--- src/rtl/ahfp_add_seq_if.sv ---
// Handshake and operand/result bundle for the sequential FP adder.
// Master drives start and operands; slave returns result, done and busy.
interface ahfp_add_seq_if;
    logic        start;
    logic [31:0] dataa;
    logic [31:0] datab;
    logic [31:0] result;
    logic        done;
    logic        busy;

    modport master (
        output start,
        output dataa,
        output datab,
        input  result,
        input  done,
        input  busy
    );

    modport slave (
        input  start,
        input  dataa,
        input  datab,
        output result,
        output done,
        output busy
    );
endinterface

--- src/rtl/ahfp_add_seq.sv ---
// Multi-cycle single-precision FP adder: bit-serial align and normalise, truncating, no NaN/Inf.
// Latency d + n + 3 enabled edges from accept; start is ignored while busy, clk_en low stalls everything.
// Backpressure: none beyond busy; a start outside IDLE is dropped, not queued.
module ahfp_add_seq #(
    parameter int ALIGN_LIMIT = 25
) (
    input  logic          clk,
    input  logic          reset_n,
    input  logic          clk_en,
    ahfp_add_seq_if.slave bus
);

    localparam logic [1:0] ST_IDLE  = 2'd0;
    localparam logic [1:0] ST_ALIGN = 2'd1;
    localparam logic [1:0] ST_ADD   = 2'd2;
    localparam logic [1:0] ST_NORM  = 2'd3;

    logic [1:0]  state_q,  state_d;
    logic        zs_q,     zs_d;
    logic        sub_q,    sub_d;
    logic [8:0]  ez_q,     ez_d;
    logic [23:0] ml_q,     ml_d;
    logic [23:0] ms_q,     ms_d;
    logic [7:0]  d_q,      d_d;
    logic [24:0] m25_q,    m25_d;
    logic [31:0] result_q, result_d;
    logic        done_q,   done_d;

    // Operand unpack: a zero exponent flushes the whole operand to zero.
    logic [7:0]  exp_a, exp_b, exp_l, exp_s, d_full;
    logic [23:0] man_a, man_b, man_l, man_s;
    logic        a_ge_b;
    logic [8:0]  ez_inc;

    always_comb begin
        exp_a  = bus.dataa[30:23];
        exp_b  = bus.datab[30:23];
        man_a  = (exp_a == 8'd0) ? 24'd0 : {1'b1, bus.dataa[22:0]};
        man_b  = (exp_b == 8'd0) ? 24'd0 : {1'b1, bus.datab[22:0]};
        a_ge_b = ({exp_a, man_a} >= {exp_b, man_b});
        exp_l  = a_ge_b ? exp_a : exp_b;
        exp_s  = a_ge_b ? exp_b : exp_a;
        man_l  = a_ge_b ? man_a : man_b;
        man_s  = a_ge_b ? man_b : man_a;
        d_full = exp_l - exp_s;
        ez_inc = ez_q + 9'd1;
    end

    always_comb begin
        state_d  = state_q;
        zs_d     = zs_q;
        sub_d    = sub_q;
        ez_d     = ez_q;
        ml_d     = ml_q;
        ms_d     = ms_q;
        d_d      = d_q;
        m25_d    = m25_q;
        result_d = result_q;
        done_d   = 1'b0;

        case (state_q)
            ST_IDLE: begin
                if (bus.start) begin
                    zs_d    = a_ge_b ? bus.dataa[31] : bus.datab[31];
                    sub_d   = bus.dataa[31] ^ bus.datab[31];
                    ez_d    = {1'b0, exp_l};
                    ml_d    = man_l;
                    state_d = ST_ALIGN;
                    // Far-apart exponents skip alignment entirely.
                    if (d_full > 8'(ALIGN_LIMIT)) begin
                        ms_d = 24'd0;
                        d_d  = 8'd0;
                    end else begin
                        ms_d = man_s;
                        d_d  = d_full;
                    end
                end
            end

            ST_ALIGN: begin
                if (d_q == 8'd0) begin
                    state_d = ST_ADD;
                end else begin
                    ms_d = ms_q >> 1;
                    d_d  = d_q - 8'd1;
                end
            end

            ST_ADD: begin
                m25_d   = sub_q ? ({1'b0, ml_q} - {1'b0, ms_q})
                                : ({1'b0, ml_q} + {1'b0, ms_q});
                state_d = ST_NORM;
            end

            ST_NORM: begin
                if (m25_q == 25'd0) begin
                    result_d = 32'h0000_0000;
                    done_d   = 1'b1;
                    state_d  = ST_IDLE;
                end else if (m25_q[24]) begin
                    // Carry out: one right shift always suffices; overflow saturates to Inf pattern.
                    m25_d    = m25_q >> 1;
                    ez_d     = ez_inc;
                    result_d = (ez_inc >= 9'd255) ? {zs_q, 8'hFF, 23'd0}
                                                  : {zs_q, ez_inc[7:0], m25_q[23:1]};
                    done_d   = 1'b1;
                    state_d  = ST_IDLE;
                end else if (m25_q[23]) begin
                    result_d = {zs_q, ez_q[7:0], m25_q[22:0]};
                    done_d   = 1'b1;
                    state_d  = ST_IDLE;
                end else if (ez_q == 9'd1) begin
                    result_d = 32'h0000_0000;
                    done_d   = 1'b1;
                    state_d  = ST_IDLE;
                end else begin
                    m25_d = m25_q << 1;
                    ez_d  = ez_q - 9'd1;
                end
            end

            default: state_d = ST_IDLE;
        endcase
    end

    always_ff @(posedge clk or negedge reset_n) begin
        if (!reset_n) begin
            state_q  <= ST_IDLE;
            zs_q     <= 1'b0;
            sub_q    <= 1'b0;
            ez_q     <= 9'd0;
            ml_q     <= 24'd0;
            ms_q     <= 24'd0;
            d_q      <= 8'd0;
            m25_q    <= 25'd0;
            result_q <= 32'd0;
            done_q   <= 1'b0;
        end else if (clk_en) begin
            state_q  <= state_d;
            zs_q     <= zs_d;
            sub_q    <= sub_d;
            ez_q     <= ez_d;
            ml_q     <= ml_d;
            ms_q     <= ms_d;
            d_q      <= d_d;
            m25_q    <= m25_d;
            result_q <= result_d;
            done_q   <= done_d;
        end
    end

    assign bus.result = result_q;
    assign bus.done   = done_q;
    assign bus.busy   = (state_q != ST_IDLE);

endmodule

--- src/flat_wrapper.sv ---
// flat-port wrapper written by rule: the top's interface ports become plain ports
module ahfp_add_seq_flat 
#(
    parameter int ALIGN_LIMIT = 25
)
  (clk, reset_n, clk_en, bus_start, bus_dataa, bus_datab, bus_result, bus_done, bus_busy);
  ahfp_add_seq_if bus_i ();
  input  logic clk;
  input  logic reset_n;
  input  logic clk_en;
  input wire logic [$bits(bus_i.start)-1:0] bus_start;
  input wire logic [$bits(bus_i.dataa)-1:0] bus_dataa;
  input wire logic [$bits(bus_i.datab)-1:0] bus_datab;
  output wire logic [$bits(bus_i.result)-1:0] bus_result;
  output wire logic [$bits(bus_i.done)-1:0] bus_done;
  output wire logic [$bits(bus_i.busy)-1:0] bus_busy;
  assign bus_i.start = bus_start;
  assign bus_i.dataa = bus_dataa;
  assign bus_i.datab = bus_datab;
  assign bus_result = bus_i.result;
  assign bus_done = bus_i.done;
  assign bus_busy = bus_i.busy;
  ahfp_add_seq #(.ALIGN_LIMIT(ALIGN_LIMIT)) u_core (.clk(clk), .reset_n(reset_n), .clk_en(clk_en), .bus(bus_i));
endmodule
--- config.mk ---
export PLATFORM = asap7
export DESIGN_NAME = ahfp_add_seq_flat
export DESIGN_NICKNAME = d
export VERILOG_FILES = /design/src/rtl/ahfp_add_seq_if.sv /design/src/rtl/ahfp_add_seq.sv /design/src/flat_wrapper.sv
export SDC_FILE = /design/constraint.sdc
export NUM_CORES = 1
export LEC_CHECK = 0
export BUFFER_PORTS_ARGS = -buffer_cell BUFx2_ASAP7_75t_R
export CAP_MARGIN = 15
export CORE_UTILIZATION = 34
export CORNER = BC
export DETAILED_ROUTE_END_ITERATION = 8
export GPL_TIMING_DRIVEN = 0
export SLEW_MARGIN = 10
export SYNTH_ARGS = -nofsm -noshare
export SYNTH_HDL_FRONTEND = slang
export SYNTH_SLANG_ARGS = --single-unit
--- constraint.sdc ---
# times in ps, capacitances in fF
create_clock -name clk -period 630 [get_ports clk]
set_clock_uncertainty 20 [all_clocks]
set_input_delay 31.5 -clock clk [delete_from_list [all_inputs] [get_ports clk]]
set_output_delay 31.5 -clock clk [all_outputs]
set_load 1 [all_outputs]
==> results.md, run 1 <==
Status:
- The run finished with clean final reports.

Floorplanning:
- In this run the count of I/O pins placed on the die edge is slightly above 100.
- The initial utilization of the core area, before any placement, comes to 34.4%.
- The number of core rows is 85.
- The die is 25.2 um tall.
- The floorplan step defined a core boundary enclosing approximately 530 sq um.
- The die is between 20 and 30 um wide.
- The die footprint is 633 sq um.

Detailed routing:
- The number of remaining DRC errors is 0.
- For this block, the via count after detailed routing is roughly 15,000.
- Wires add up to ~4700 um.
- The antenna violation net count after detailed routing is 0.
- The number of DRC violations after detailed-routing iteration 0 is 407.
- The ratio of routed vias to standard cells is 7.59.
- For this run, the detailed router's first-pass iteration total came to 4.
- The routed wirelength normalized by instance count is 2.36 um.

Pwr:
- The total power per unit cell area is 11,700 nW/um^2.
- The peak supply drop is roughly 3.4 mV.
- For this design the static power due to leakage is between 0.1 and 0.15 uW.

Worst setup path:
- The kind of start point of the critical path is a register.
- The data arrival time of the critical path is 522 ps.
- The critical path is of the reg -> reg type.
- In this design, the largest share of critical-path delay is due to compound AO/OA/AOI/OAI gates.
- The critical path goes through BUFx2 > BUFx2 > BUFx2 > AND2x2 > XNOR2x2 > FAx1 > NOR2x1 > AO31x2 > AO221x1 > AO21x1 > AO21x1 > AO221x1 > AO21x1 > OA21x2 > OA21x2 > AO22x1 > OA211x2 > XNOR2x2 > OAI22x1.
- On the worst path, the slowest cell contributes a delay of about 38 ps.
- STA classifies the critical path endpoint as a register.
- The cell at the slowest stage of the critical path is DFFASRHQNx1.
- The required time at the worst-slack endpoint is between 600 and 700 ps.
- Of all nets on the critical path, the largest fanout is 10.
- The total buffers and inverters traversed by the critical path is 3.

Synthesis:
- Sequential cells were found to cover 26.4% of the synthesized design area.
- Synthesis instantiated 45 different standard cells from the library.
- Of all flip-flops after synthesis, the portion carrying an async set or reset was 100%.
- The instance count of the mapped netlist is approximately 1,500.
- Summing every instance area after synthesis gives approximately 180 sq um.
- Synthesis inferred approximately 130 register bits.
- For this run, the number of Yosys warnings is 1.
- The average footprint of a synthesized cell is 0.126 sq um.
- The most used flip-flop cell after synthesis is DFFASRHQNx1.

Global route:
- The number of global-route vias before repair came to approximately 14,000.
- Global routing finished with a remaining overflow of 0.
- The global-route usage over all layers is around 8.8%.
- The first global-routing pass estimated 7250 um of wire.
- Entering global routing, the biggest net connects 55 pins.

Flow run:
- The tool flagged a number of max-cap violations equal to 0.

Cells and area:
- The post-layout instance count excluding filler cells is between 1,500 and 2,000.
- The repair_antennas step left the layout with diodes totalling 0.
- In the final layout, the multi-input gates occupy between 100 and 150 sq um.
- Relative to the synthesized area, the layout overhead comes to 18.2%.
- The number of nets in the final layout is between 1,500 and 2,000.
- Summing all flip-flop and latch instances after layout gives around 48 sq um.
- Cells with a size suffix above 1 make up 42.1% of the layout.
- The post-layout utilization of the core is approximately 40%.
- Fill cells in the final layout number 2,695.

CTS:
- The clock net in this run drives a total of 127 sinks.
- The maximum root-to-sink buffer count is 2.
- TritonCTS created 17 clock buffers.
- The library cell used as clock root buffer is BUFx8.
- The number of setup buffers added after CTS is 0.
- The clock tree synthesis step divided the H-tree into 4 levels.
- The worst-skew pair later-pin latency is between 60 and 70 ps.
- The clock-pin slew reported for the worst setup and hold paths after clock tree synthesis is 11 ps.
- The CTS tree is done.

Timing:
- The highest attainable clock frequency is between 2000 and 2500 MHz.
- Setup repair after global routing left no endpoint under its margin.
- The clock period could shrink to 499 ps.
- For the final routed database, the setup TNS stands at 0 ps.
- Headroom to the max-slew limit came out at 70.6%.
- Setup violations remaining at the end of the flow were counted as 0.
- The final hold violation count is 0.
- For the pin with the worst max-slew slack, the measured transition is 93.9 ps.
- The count of final max-slew check failures is 0.
- Of the available clock period, the critical path in the final layout requires roughly four fifths.

Place:
- Once placement completed, the tool counted placed cells totaling 1,848.
- The count of buffers inserted at the top-level ports is between 90 and 100.
- At the end of routability-driven placement, the weighted congestion stood at ~0.57.
- The half-perimeter wire length after detailed placement is around 3700 um.

Hold path:
- The min-delay analysis places its worst path in the category in -> reg.
what timing repair did:
action                                  4_1_cts  5_1_grt
resized for setup                             0        0
endpoints found under the setup margin        0        0
hold buffers                                 95        0
endpoints found under the hold margin        85        0
layout by cell type (no fill, tap or decap), drive strengths merged, types with 66 or more instances in the layout:
cell type,count
AND2,66
DFFASRHQN,127
TIEHI,127
AO21,155
BUF,332
OR3,72
AOI21,66
INV,142
XNOR2,71
NAND2,97
OA211,83
Yosys cell counts, types with 3 or more instances:
cell,instances,area [sq um]
AO21x1,154,13.5
INVx1,132,5.77
DFFASRHQNx1,127,48.1
BUFx2,102,7.44
NAND2x1,96,8.40
OA211x2,83,9.68
OR3x1,72,6.30
XNOR2x2,71,11.4
AND2x2,66,5.77
AOI21x1,66,7.70
OA21x2,64,6.53
AND4x1,49,5.00
AND3x1,42,3.67
OAI21x1,42,4.90
NOR2x1,40,3.50
OA22x2,37,5.39
OR2x2,29,2.54
AO221x1,26,3.79
XOR2x2,25,4.01
MAJx2,14,1.84
OR4x1,14,1.43
AO32x1,13,1.52
AO22x1,9,1.18
BUFx6f,9,1.31
BUFx3,8,0.700
OAI22x1,8,1.17
AO31x2,7,1.63
NAND3x1,7,1.12
AO211x2,6,1.40
AND5x1,5,0.583
AOI221x1,4,0.816
AOI22x1,4,0.583
NOR3x1,4,0.642
AO222x2,3,0.525
OR5x1,3,0.350
report_power, final:
part | internal (uW) | switching (uW)
clock network | 270 | 175
logic | 818 | 713
registers | 440 | 109
layout make-up:
cell class / count / share of cell area, %
inverter: 132 / 2.68
tie: 127 / 2.58
tap: 170 / 2.30
multi-input combinational: 1073 / 55.1
sequential: 127 / 22.3
clock inverter: 14 / 1.07
buffer: 120 / 4.50
clock buffer: 18 / 2.57
timing repair buffer: 194 / 6.91
worst reg2reg max path: cells and delay by family, from the launching register on:
kind	cells	stage delay [ps]
xor gates and xnor gates	2	46
and+or+nand+nor	2	36
adders and majority gates	1	29
AOI/OAI and AO/OA	11	232
DFF	1	38
buffers and inverters	3	81
path summary, 6_finish.rpt:
| check | from | end | slack [ps] | depth (start not counted) |
|---|---|---|---|---|
| setup / recovery | u_core.sub_q | u_core.m25_q[24] | 131 | 19 |
| hold / removal | bus_datab[10] | u_core.ml_q[10] | 2 | 4 |
| setup reg to reg | u_core.sub_q | u_core.m25_q[24] | 131 | 19 |
| hold reg to reg | u_core.bus.result[31] | u_core.bus.result[31] | 18 | 1 |
| max in group asynchronous | reset_n | u_core.ml_q[3] | 476 | 9 |
| min in group asynchronous | reset_n | u_core.ml_q[9] | 6 | 6 |
layer usage:
metal	wire length, um	GRT usage, %	share of wire, %	vias to the layer above
M1	-	-	-	5751
M2	1900	21.4	41	8345
M3	2330	18.3	50	838
M4	358	1.67	7.7	56
M5	57	1.27	1.2	0
M6	0	0	0	0
M7	0	0	0	-
through the flow:
stage | area (sq um) | hold slack, ps | worst slack [ps] | power, uW
6_report | 216 | 1.63 | 131 | 2530
5_1_grt | 216 | 2.20 | 115 | 2610
4_1_cts | 216 | 0.294 | 130 | 2530
3_5_place_dp | 201 | 11.2 | 134 | 2060
3_3_place_gp | 200 | 18.3 | 136 | 2050
2_1_floorplan | 188 | -5.40 | 166 | 1860
logic make-up (layout without fill, tap and decap cells):
family,count (synthesis),in the layout,synth area share [%]
adders and majority gates,15,15,1.12
buffers and inverters,252,478,8.49
other,1,127,0.0240
AOI/OAI and AO/OA,532,532,33.7
and+or+nand+nor,430,430,21.9
DFF,127,127,26.4
xor gates and xnor gates,96,96,8.44
flip-flops by register name, indices dropped and copies added, names as in the netlist:
register / flops
u_core.bus.result: 32
u_core.m25_q: 25
u_core.ml_q: 24
u_core.ms_q: 24
u_core.ez_q: 9
u_core.d_q: 8
u_core.state_q: 2
u_core.bus.done: 1
u_core.sub_q: 1
u_core.zs_q: 1
(Power assumes the default switching activity.)
==> run 2: changes to the inputs <==
==> constraint.sdc (replaced) <==
# times in ps, capacitances in fF
create_clock -name clk -period 440 [get_ports clk]
set_clock_uncertainty 20 [all_clocks]
set_input_delay 22 -clock clk [delete_from_list [all_inputs] [get_ports clk]]
set_output_delay 22 -clock clk [all_outputs]
set_load 1 [all_outputs]
==> run 2 against run 1 <==
- critical path depth up 1
- sequential share of layout area is 0.66 points lower
- worst setup slack lost 130 ps
- die area did not move
- clock-buffer cell count increased by 5
- critical path type is now in -> reg
==> results.md, run 2 (synthesized netlist as in run 1, its figures left out) <==
Place:
- During placement, the flow inserted port buffers numbering 96.
- Once placement completed, the tool counted placed cells totaling between 1,500 and 2,000.
- The weighted congestion at the end of routability-driven global placement is 0.570.
- The half-perimeter wire length after detailed placement is 3750 um.

Floorplanning:
- Once the floorplan was initialized, standard cells occupied 34.4% of the core.
- The die footprint is roughly 630 sq um.
- The die is approximately 25 um wide.
- The core region is between 500 and 600 sq um.
- The number of core rows is 85.
- The number of top-level design ports is 102.
- The die is 25.2 um tall.

Cells and area:
- The library cell used most frequently in the layout, excluding fill and tap cells, is BUFx2.
- The area added between synthesis and finish is 21.8%.
- In the layout the commonest cells are BUFx2, AO21x1, INVx1.
- The post-layout instance count excluding filler cells is slightly above 2,000.
- The area of combinational cells with multiple inputs is roughly 120 sq um.
- In the final design database the tool counted about 2,000 nets.
- Registers take slightly below 50 sq um.
- The register with the most flip-flops in the layout has 32 of them.
- The layout has 2,646 filler cells.
- The antenna cell count is 0.
- Of the cells placed in the final design, the portion with a size suffix greater than 1 is 45.0%.

Detailed routing:
- The post-detailed-routing wire length is between 4000 and 5000 um.
- For this block, the via count after detailed routing is about 15,000.
- The antenna violation net count after detailed routing is 0.
- After detailed routing, the average wire length per cell comes to about 2.3 um.
- After the first detailed-routing iteration, the DRC count stood at 381.
- The number of iterations in the first detailed-routing pass is 4.
- The number of remaining DRC errors is 0.
- The ratio of routed vias to standard cells is ~7.5.

Worst setup path:
- The startpoint identified for the worst register-to-register timing path is u_core.ms_q[0].
- STA classifies the critical path startpoint as an input pin.
- The worst setup path is captured at a register.
- The number of cells on the worst reg-to-reg path is 17.
- Data on the critical path is required at its endpoint by about 460 ps.
- The endpoint identified for the worst register-to-register timing path is u_core.m25_q[23].
- Along the worst path, the maximum fanout reaches 10.
- The critical path is of the in -> reg type.
- At the worst endpoint, the arrival time is approximately 460 ps.
- The setup slack of the worst register-to-register path is around 5 ps.

Pwr:
- The leakage power is around 0.15 uW.
- The design draws between 3000 and 4000 uW.
- Power spread over the standard cell area amounts to approximately 17,000 nW/um^2.
- IR analysis of the VDD net gives a maximum drop of around 5.3 mV.

Global route:
- The wire length of the first global-routing pass is between 7000 and 8000 um.
- The number of global-route vias before repair came to between 10,000 and 15,000.
- Summed over all layers, the global routing overflow is 0.
- The global-route usage over all layers is slightly below 9%.
- Entering global routing, the biggest net connects 53 pins.

Timing:
- The clock period minus final worst setup slack is 436 ps.
- Measured against its own limit, the worst slew margin works out to approximately 57%.
- The measured slew at the worst slew-check pin is around 140 ps.
- Setup repair after global routing could not meet its margin everywhere.
- The final hold violation count is 0.
- Timing would allow up to 2290 MHz.
- The count of final max-slew check failures came to 0.
- The count of final setup violators is 0.
- Setup total negative slack on the finished layout was measured at 0 ps.
- The minimum hold slack is between 1.5 and 2 ps.
- The post-route clock period utilization is between 90 and 100%.

CTS:
- The clock-pin slew reported for the worst setup and hold paths after clock tree synthesis is ~10 ps.
- In this run the clock root is driven by a BUFx8.
- The H-tree generated during clock tree synthesis spans 4 levels.
- The maximum root-to-sink buffer count is 2.
- The number of sinks on the clock net is roughly 130.
- The TritonCTS buffer count is 17.
- The worst-skew pair later-pin latency is between 60 and 70 ps.
- TritonCTS built the clock tree.

Hold path:
- The worst hold path begins at bus_datab[9].
- The destination of the worst hold path is u_core.ml_q[9].
- The instance count along the most critical hold path is 5.
- The worst min-delay path category is in -> reg.

Status:
- The run finished with clean final reports.

Flow run:
- Max-cap violations in this run came to 0.
## run 2: cell types whose count changed in the layout (fill, tap and decap cells not counted), moves of 3 or more
cell and delta:
BUFx2 +49, INVx1 -3, CKINVDCx6p67 -3, INVx4 +3
BUFx6f +7, BUFx3 +25
## run 2: layout make-up
class,count,area share (%)
well taps,170,2.23
tie cells,127,2.50
flip-flops and latches,127,21.7
plain buffers,118,4.52
clock buffers,23,2.82
multi-input cells,1074,53.6
clock inverters,9,0.479
inverters,132,2.64
repair buffers,276,9.51
## run 2: worst max-delay path, cell delays in order
cell and delay (ps):
BUFx2 11, BUFx2 19, OR4x1 32, BUFx6f 18, OR2x2 20, BUFx6f 15, BUFx12f 16, AO32x1 23
NAND2x1 11, AOI221x1 16, AOI21x1 18, OA21x2 26, OA211x2 27, AO221x1 26, AND3x1 24, OR5x1 19
AND5x2 40, BUFx6f 20, AND4x1 24, OA22x2 18
## run 2: worst max-delay path by stage
stage                     slack, ps               end      startpoint  cells after the start
after detailed placement        -41    u_core.ms_q[9]   bus_datab[29]                     19
final                             4   u_core.ms_q[19]   bus_dataa[30]                     20
after CTS                         1  u_core.m25_q[24]  u_core.ms_q[0]                     18
after global placement          -41    u_core.ms_q[9]   bus_datab[29]                     19
after global routing             -3  u_core.m25_q[24]  u_core.ms_q[0]                     18
after floorplan                 0.9  u_core.m25_q[24]    u_core.sub_q                     19
## run 2: layer usage
layer  wire (um)  GRT usage (%)  vias to the layer above
M4           356           1.64                       56
M3          2430           18.6                      837
M6             0              0                        0
M2          1920           21.5                     8593
M1             -              -                     5917
M7             0              0                        -
M5            55           1.18                        0
## run 2: where the power goes
group	internal, uW	switching, uW	leakage (uW)
clock	417	227	0.00688
sequential	631	158	0.0157
combinational	1230	1040	0.127
## run 2: through the flow
step / util [%] / worst slack [ps] / instance area [sq um]
global route: 41.9 / -2.54 / 222
finish: 41.9 / 3.65 / 222
CTS: 41.4 / 1.23 / 220
global placement: 37.8 / -41.0 / 200
detailed placement: 37.9 / -41.5 / 201
floorplan: - / 0.930 / 188
## run 2: what timing repair did
item | in CTS | in global routing
setup buffers | 5 | 20
gates resized for setup | 8 | 20
hold endpoints to repair | 104 | 0
hold buffers | 153 | 0
endpoints found under the setup margin | 4 | 23
pin swaps | 14 | 25
cloned | 0 | 2
==> run 3: changes to the inputs <==
--- a/config.mk
+++ b/config.mk
@@ -9,6 +9,7 @@
 export CAP_MARGIN = 15
 export CORE_UTILIZATION = 34
 export CORNER = BC
+export CTS_BUF_LIST = BUFx4_ASAP7_75t_R
 export DETAILED_ROUTE_END_ITERATION = 8
 export GPL_TIMING_DRIVEN = 0
 export SLEW_MARGIN = 10
==> constraint.sdc (replaced) <==
# times in ps, capacitances in fF
create_clock -name clk -period 400 [get_ports clk]
set_clock_uncertainty 20 [all_clocks]
set_input_delay 20 -clock clk [delete_from_list [all_inputs] [get_ports clk]]
set_output_delay 20 -clock clk [all_outputs]
set_load 1 [all_outputs]
==> run 3 against run 2 <==
- the flow now finishes with violations (negative setup slack)
- clock power decreased by 47%
- critical path depth decreased by 2
- routed wire length increased by 2.4%
- largest cell class unchanged
==> results.md, run 3 (synthesized netlist as in run 1, its figures left out) <==
Cells and area:
- Cells with a size suffix above 1 make up a little under half of the layout.
- The library cell used most frequently in the layout, excluding fill and tap cells, is BUFx2.
- The number of flip-flops under the largest register name is 32.
- The number of nets in the final layout is roughly 2,000.
- The antenna cell count is 0.
- The library cells used most frequently in the layout, excluding fill and tap cells, are BUFx2, AO21x1, INVx1.
- The area added between synthesis and finish is 23.6%.

Worst setup path:
- The number of cell instances on the worst register-to-register path is 18.
- The worst flop-to-flop path startpoint is u_core.sub_q.
- The biggest fanout along the worst timing path is 3.
- The worst register-to-register path has a setup slack of -33 ps.
- Among cell families on the critical path, the largest total delay comes from compound AO/OA/AOI/OAI gates.
- The endpoint identified for the worst register-to-register timing path is u_core.m25_q[24].
- Among all stages on the critical path, the largest delay is contributed by DFFASRHQNx1.
- The largest stage delay on the critical path is roughly 45 ps.
- The type of element capturing the critical path is a register.
- The total buffers and inverters traversed by the critical path is 2.
- The startpoint of the most critical setup path is u_core.sub_q.
- Walking the worst path, the cells encountered are BUFx6f > BUFx12f > AND2x4 > XNOR2x2 > FAx1 > NOR2x1 > AO31x2 > AO221x1 > AO21x1 > AO21x1 > AO221x1 > AO21x2 > OA21x2 > OA21x2 > AO22x1 > OA211x2 > XNOR2x2 > OAI22x1.
- The worst setup path is launched from a register.
- The data arrival time of the critical path is 455 ps.
- The kind of critical path is reg -> reg.
- Data on the critical path is required at its endpoint by approximately 420 ps.

Timing:
- The count of final setup violators is 6.
- Setup repair after global routing could not meet its margin everywhere.
- The count of final max-slew check failures is 0.
- The measured slew at the worst slew-check pin is between 100 and 150 ps.
- The clock period minus final worst setup slack is 433 ps.
- Adding up every negative setup slack in the final design gives -110 ps.
- In this run the tightest slew margin relative to its limit is 55.9%.
- The worst setup slack after layout is -32.5 ps.
- The final hold violation count is 0.
- Based on the critical path, the design can be clocked at up to 2310 MHz.
- The final critical path takes up 108% of the cycle.

Place:
- Routability-driven placement finished with a final weighted congestion of slightly below 0.6.
- The half-perimeter wire length after detailed placement is roughly 3700 um.
- The count of buffers inserted at the top-level ports is 96.

Global route:
- The overflow left after global routing is 0.
- The number of global-route vias before repair came to 14,034.
- The first global-routing pass estimated about 7400 um of wire.
- The pin count of the biggest net entering global routing is 54.
- Global routing consumed, over all layers together, a little under a tenth of the routing resources.

Pwr:
- Power spread over the standard cell area amounts to roughly 17,000 nW/um^2.
- Power comes to 3770 uW.
- The analysis attributes to cell leakage a power of roughly 0.15 uW.
- IR analysis of the VDD net gives a maximum drop of around 4.4 mV.

CTS:
- The H-tree depth reported by CTS is 4.
- At the later pin of the worst-skew pair, clock insertion delay measures about 60 ps.
- The clock-pin slew reported for the worst setup and hold paths after clock tree synthesis is around 21 ps.
- The clock passes through at most 2 buffers.
- The CTS tree is done.
- The TritonCTS buffer count is 17.
- The library cell used as clock root buffer is BUFx4.
- Counting every sink on the clock net gives ~130.

Detailed routing:
- Summed over all layers, the routed wires come to around 4900 um.
- The routed wirelength normalized by instance count is 2.31 um.
- Once detail routing completed, the nets flagged for antenna violations numbered 0.
- After detailed routing, the number of remaining DRC violations is 0.
- The count of vias placed by the detailed router is around 16,000.
- The number of iterations in the first detailed-routing pass is 4.
- The ratio of routed vias to standard cells is about 7.4.
- The number of DRC violations after detailed-routing iteration 0 is approximately 410.

Floorplanning:
- For this design the top-level I/O count stands at 102.
- The die extent in x is approximately 25 um.
- The die covers ~630 sq um.
- The floorplan has between 80 and 90 rows.
- After floorplanning, the core was sized to cover between 500 and 600 sq um.
- In this run the vertical extent of the chip is roughly 25 um.
- Once the floorplan was initialized, standard cells occupied 34.4% of the core.

Hold path:
- The worst hold path was traced through 5 stages.
- The path with the worst hold slack has its endpoint at u_core.sub_q.
- The startpoint identified for the worst hold timing path is clk_en.
- The min-delay analysis places its worst path in the category in -> reg.

Status:
- The checks that failed: negative setup slack.
- The flow ran to the end, but the final reports show violations.

Flow run:
- The number of violations of the max-capacitance limit is 0.
run 3: changes by cell type in the layout (fill, tap and decap cells not counted), moves of 6 or more:
cell and delta:
BUFx4 +19, BUFx6f +13, AO21x2 +6, BUFx16f -16
AO21x1 -6, BUFx12f +7, BUFx3 +34
run 3: worst max path at each step:
stage                                  end  slack [ps]  depth (start not counted)
after floorplan           u_core.m25_q[24]         -38                         19
after global placement      u_core.ms_q[9]         -81                         19
after detailed placement    u_core.ms_q[9]         -82                         19
after CTS                 u_core.m25_q[24]         -36                         18
after global routing      u_core.m25_q[24]         -45                         18
final                     u_core.m25_q[24]         -33                         18
run 3: area by class of cell:
class / count / area [sq um]
repair buffers: 334 / 26.9
flip-flops and latches: 127 / 48.1
plain buffers: 116 / 11.0
inverters: 132 / 5.83
clock buffers: 19 / 1.94
fillers: 2700 / 305
well taps: 170 / 4.96
tie cells: 127 / 5.55
multi-input cells: 1075 / 120
clock inverters: 13 / 1.31
run 3: timing repair:
| item | in CTS | in global routing |
|---|---|---|
| setup endpoints to repair | 33 | 40 |
| setup buffers | 33 | 31 |
| cloned | 7 | 1 |
| hold endpoints to repair | 138 | 2 |
| gates resized for setup | 42 | 32 |
| hold buffers | 164 | 2 |
| pin swaps | 40 | 44 |
run 3: worst register-to-register path, delay by kind of cell (launching register included):
family,cells,stage delay (ps)
xor gates and xnor gates,2,46
buffers and inverters,2,28
AOI/OAI and AO/OA,11,222
and+or+nand+nor,2,27
DFF,1,45
adders and majority gates,1,28
run 3: routing by layer:
layer | track usage (%) | up-vias | wire length, um
M1 | - | 6030 | -
M2 | 21.5 | 8734 | 1910
M3 | 19.0 | 886 | 2490
M4 | 1.86 | 71 | 394
M5 | 1.59 | 0 | 82
M6 | 0 | 0 | 0
M7 | 0 | - | 0
run 3: metrics by stage:
step           std cells  instance area (sq um)  hold WS (ps)  setup WS (ps)  util (%)
3_5_place_dp        1847                    202          10.0          -81.7      38.1
4_1_cts             2082                    222         0.300          -35.5      41.8
3_3_place_gp        1845                    201          18.3          -80.7      37.9
2_1_floorplan       1579                    189         -16.9          -38.3         -
6_report            2113                    225          4.35          -32.5      42.5
5_1_grt             2113                    225          2.12          -45.4      42.5
run 3: power breakdown:
part / switching, uW / internal, uW
clock: 209 / 133
combinational: 1170 / 1400
sequential: 167 / 688
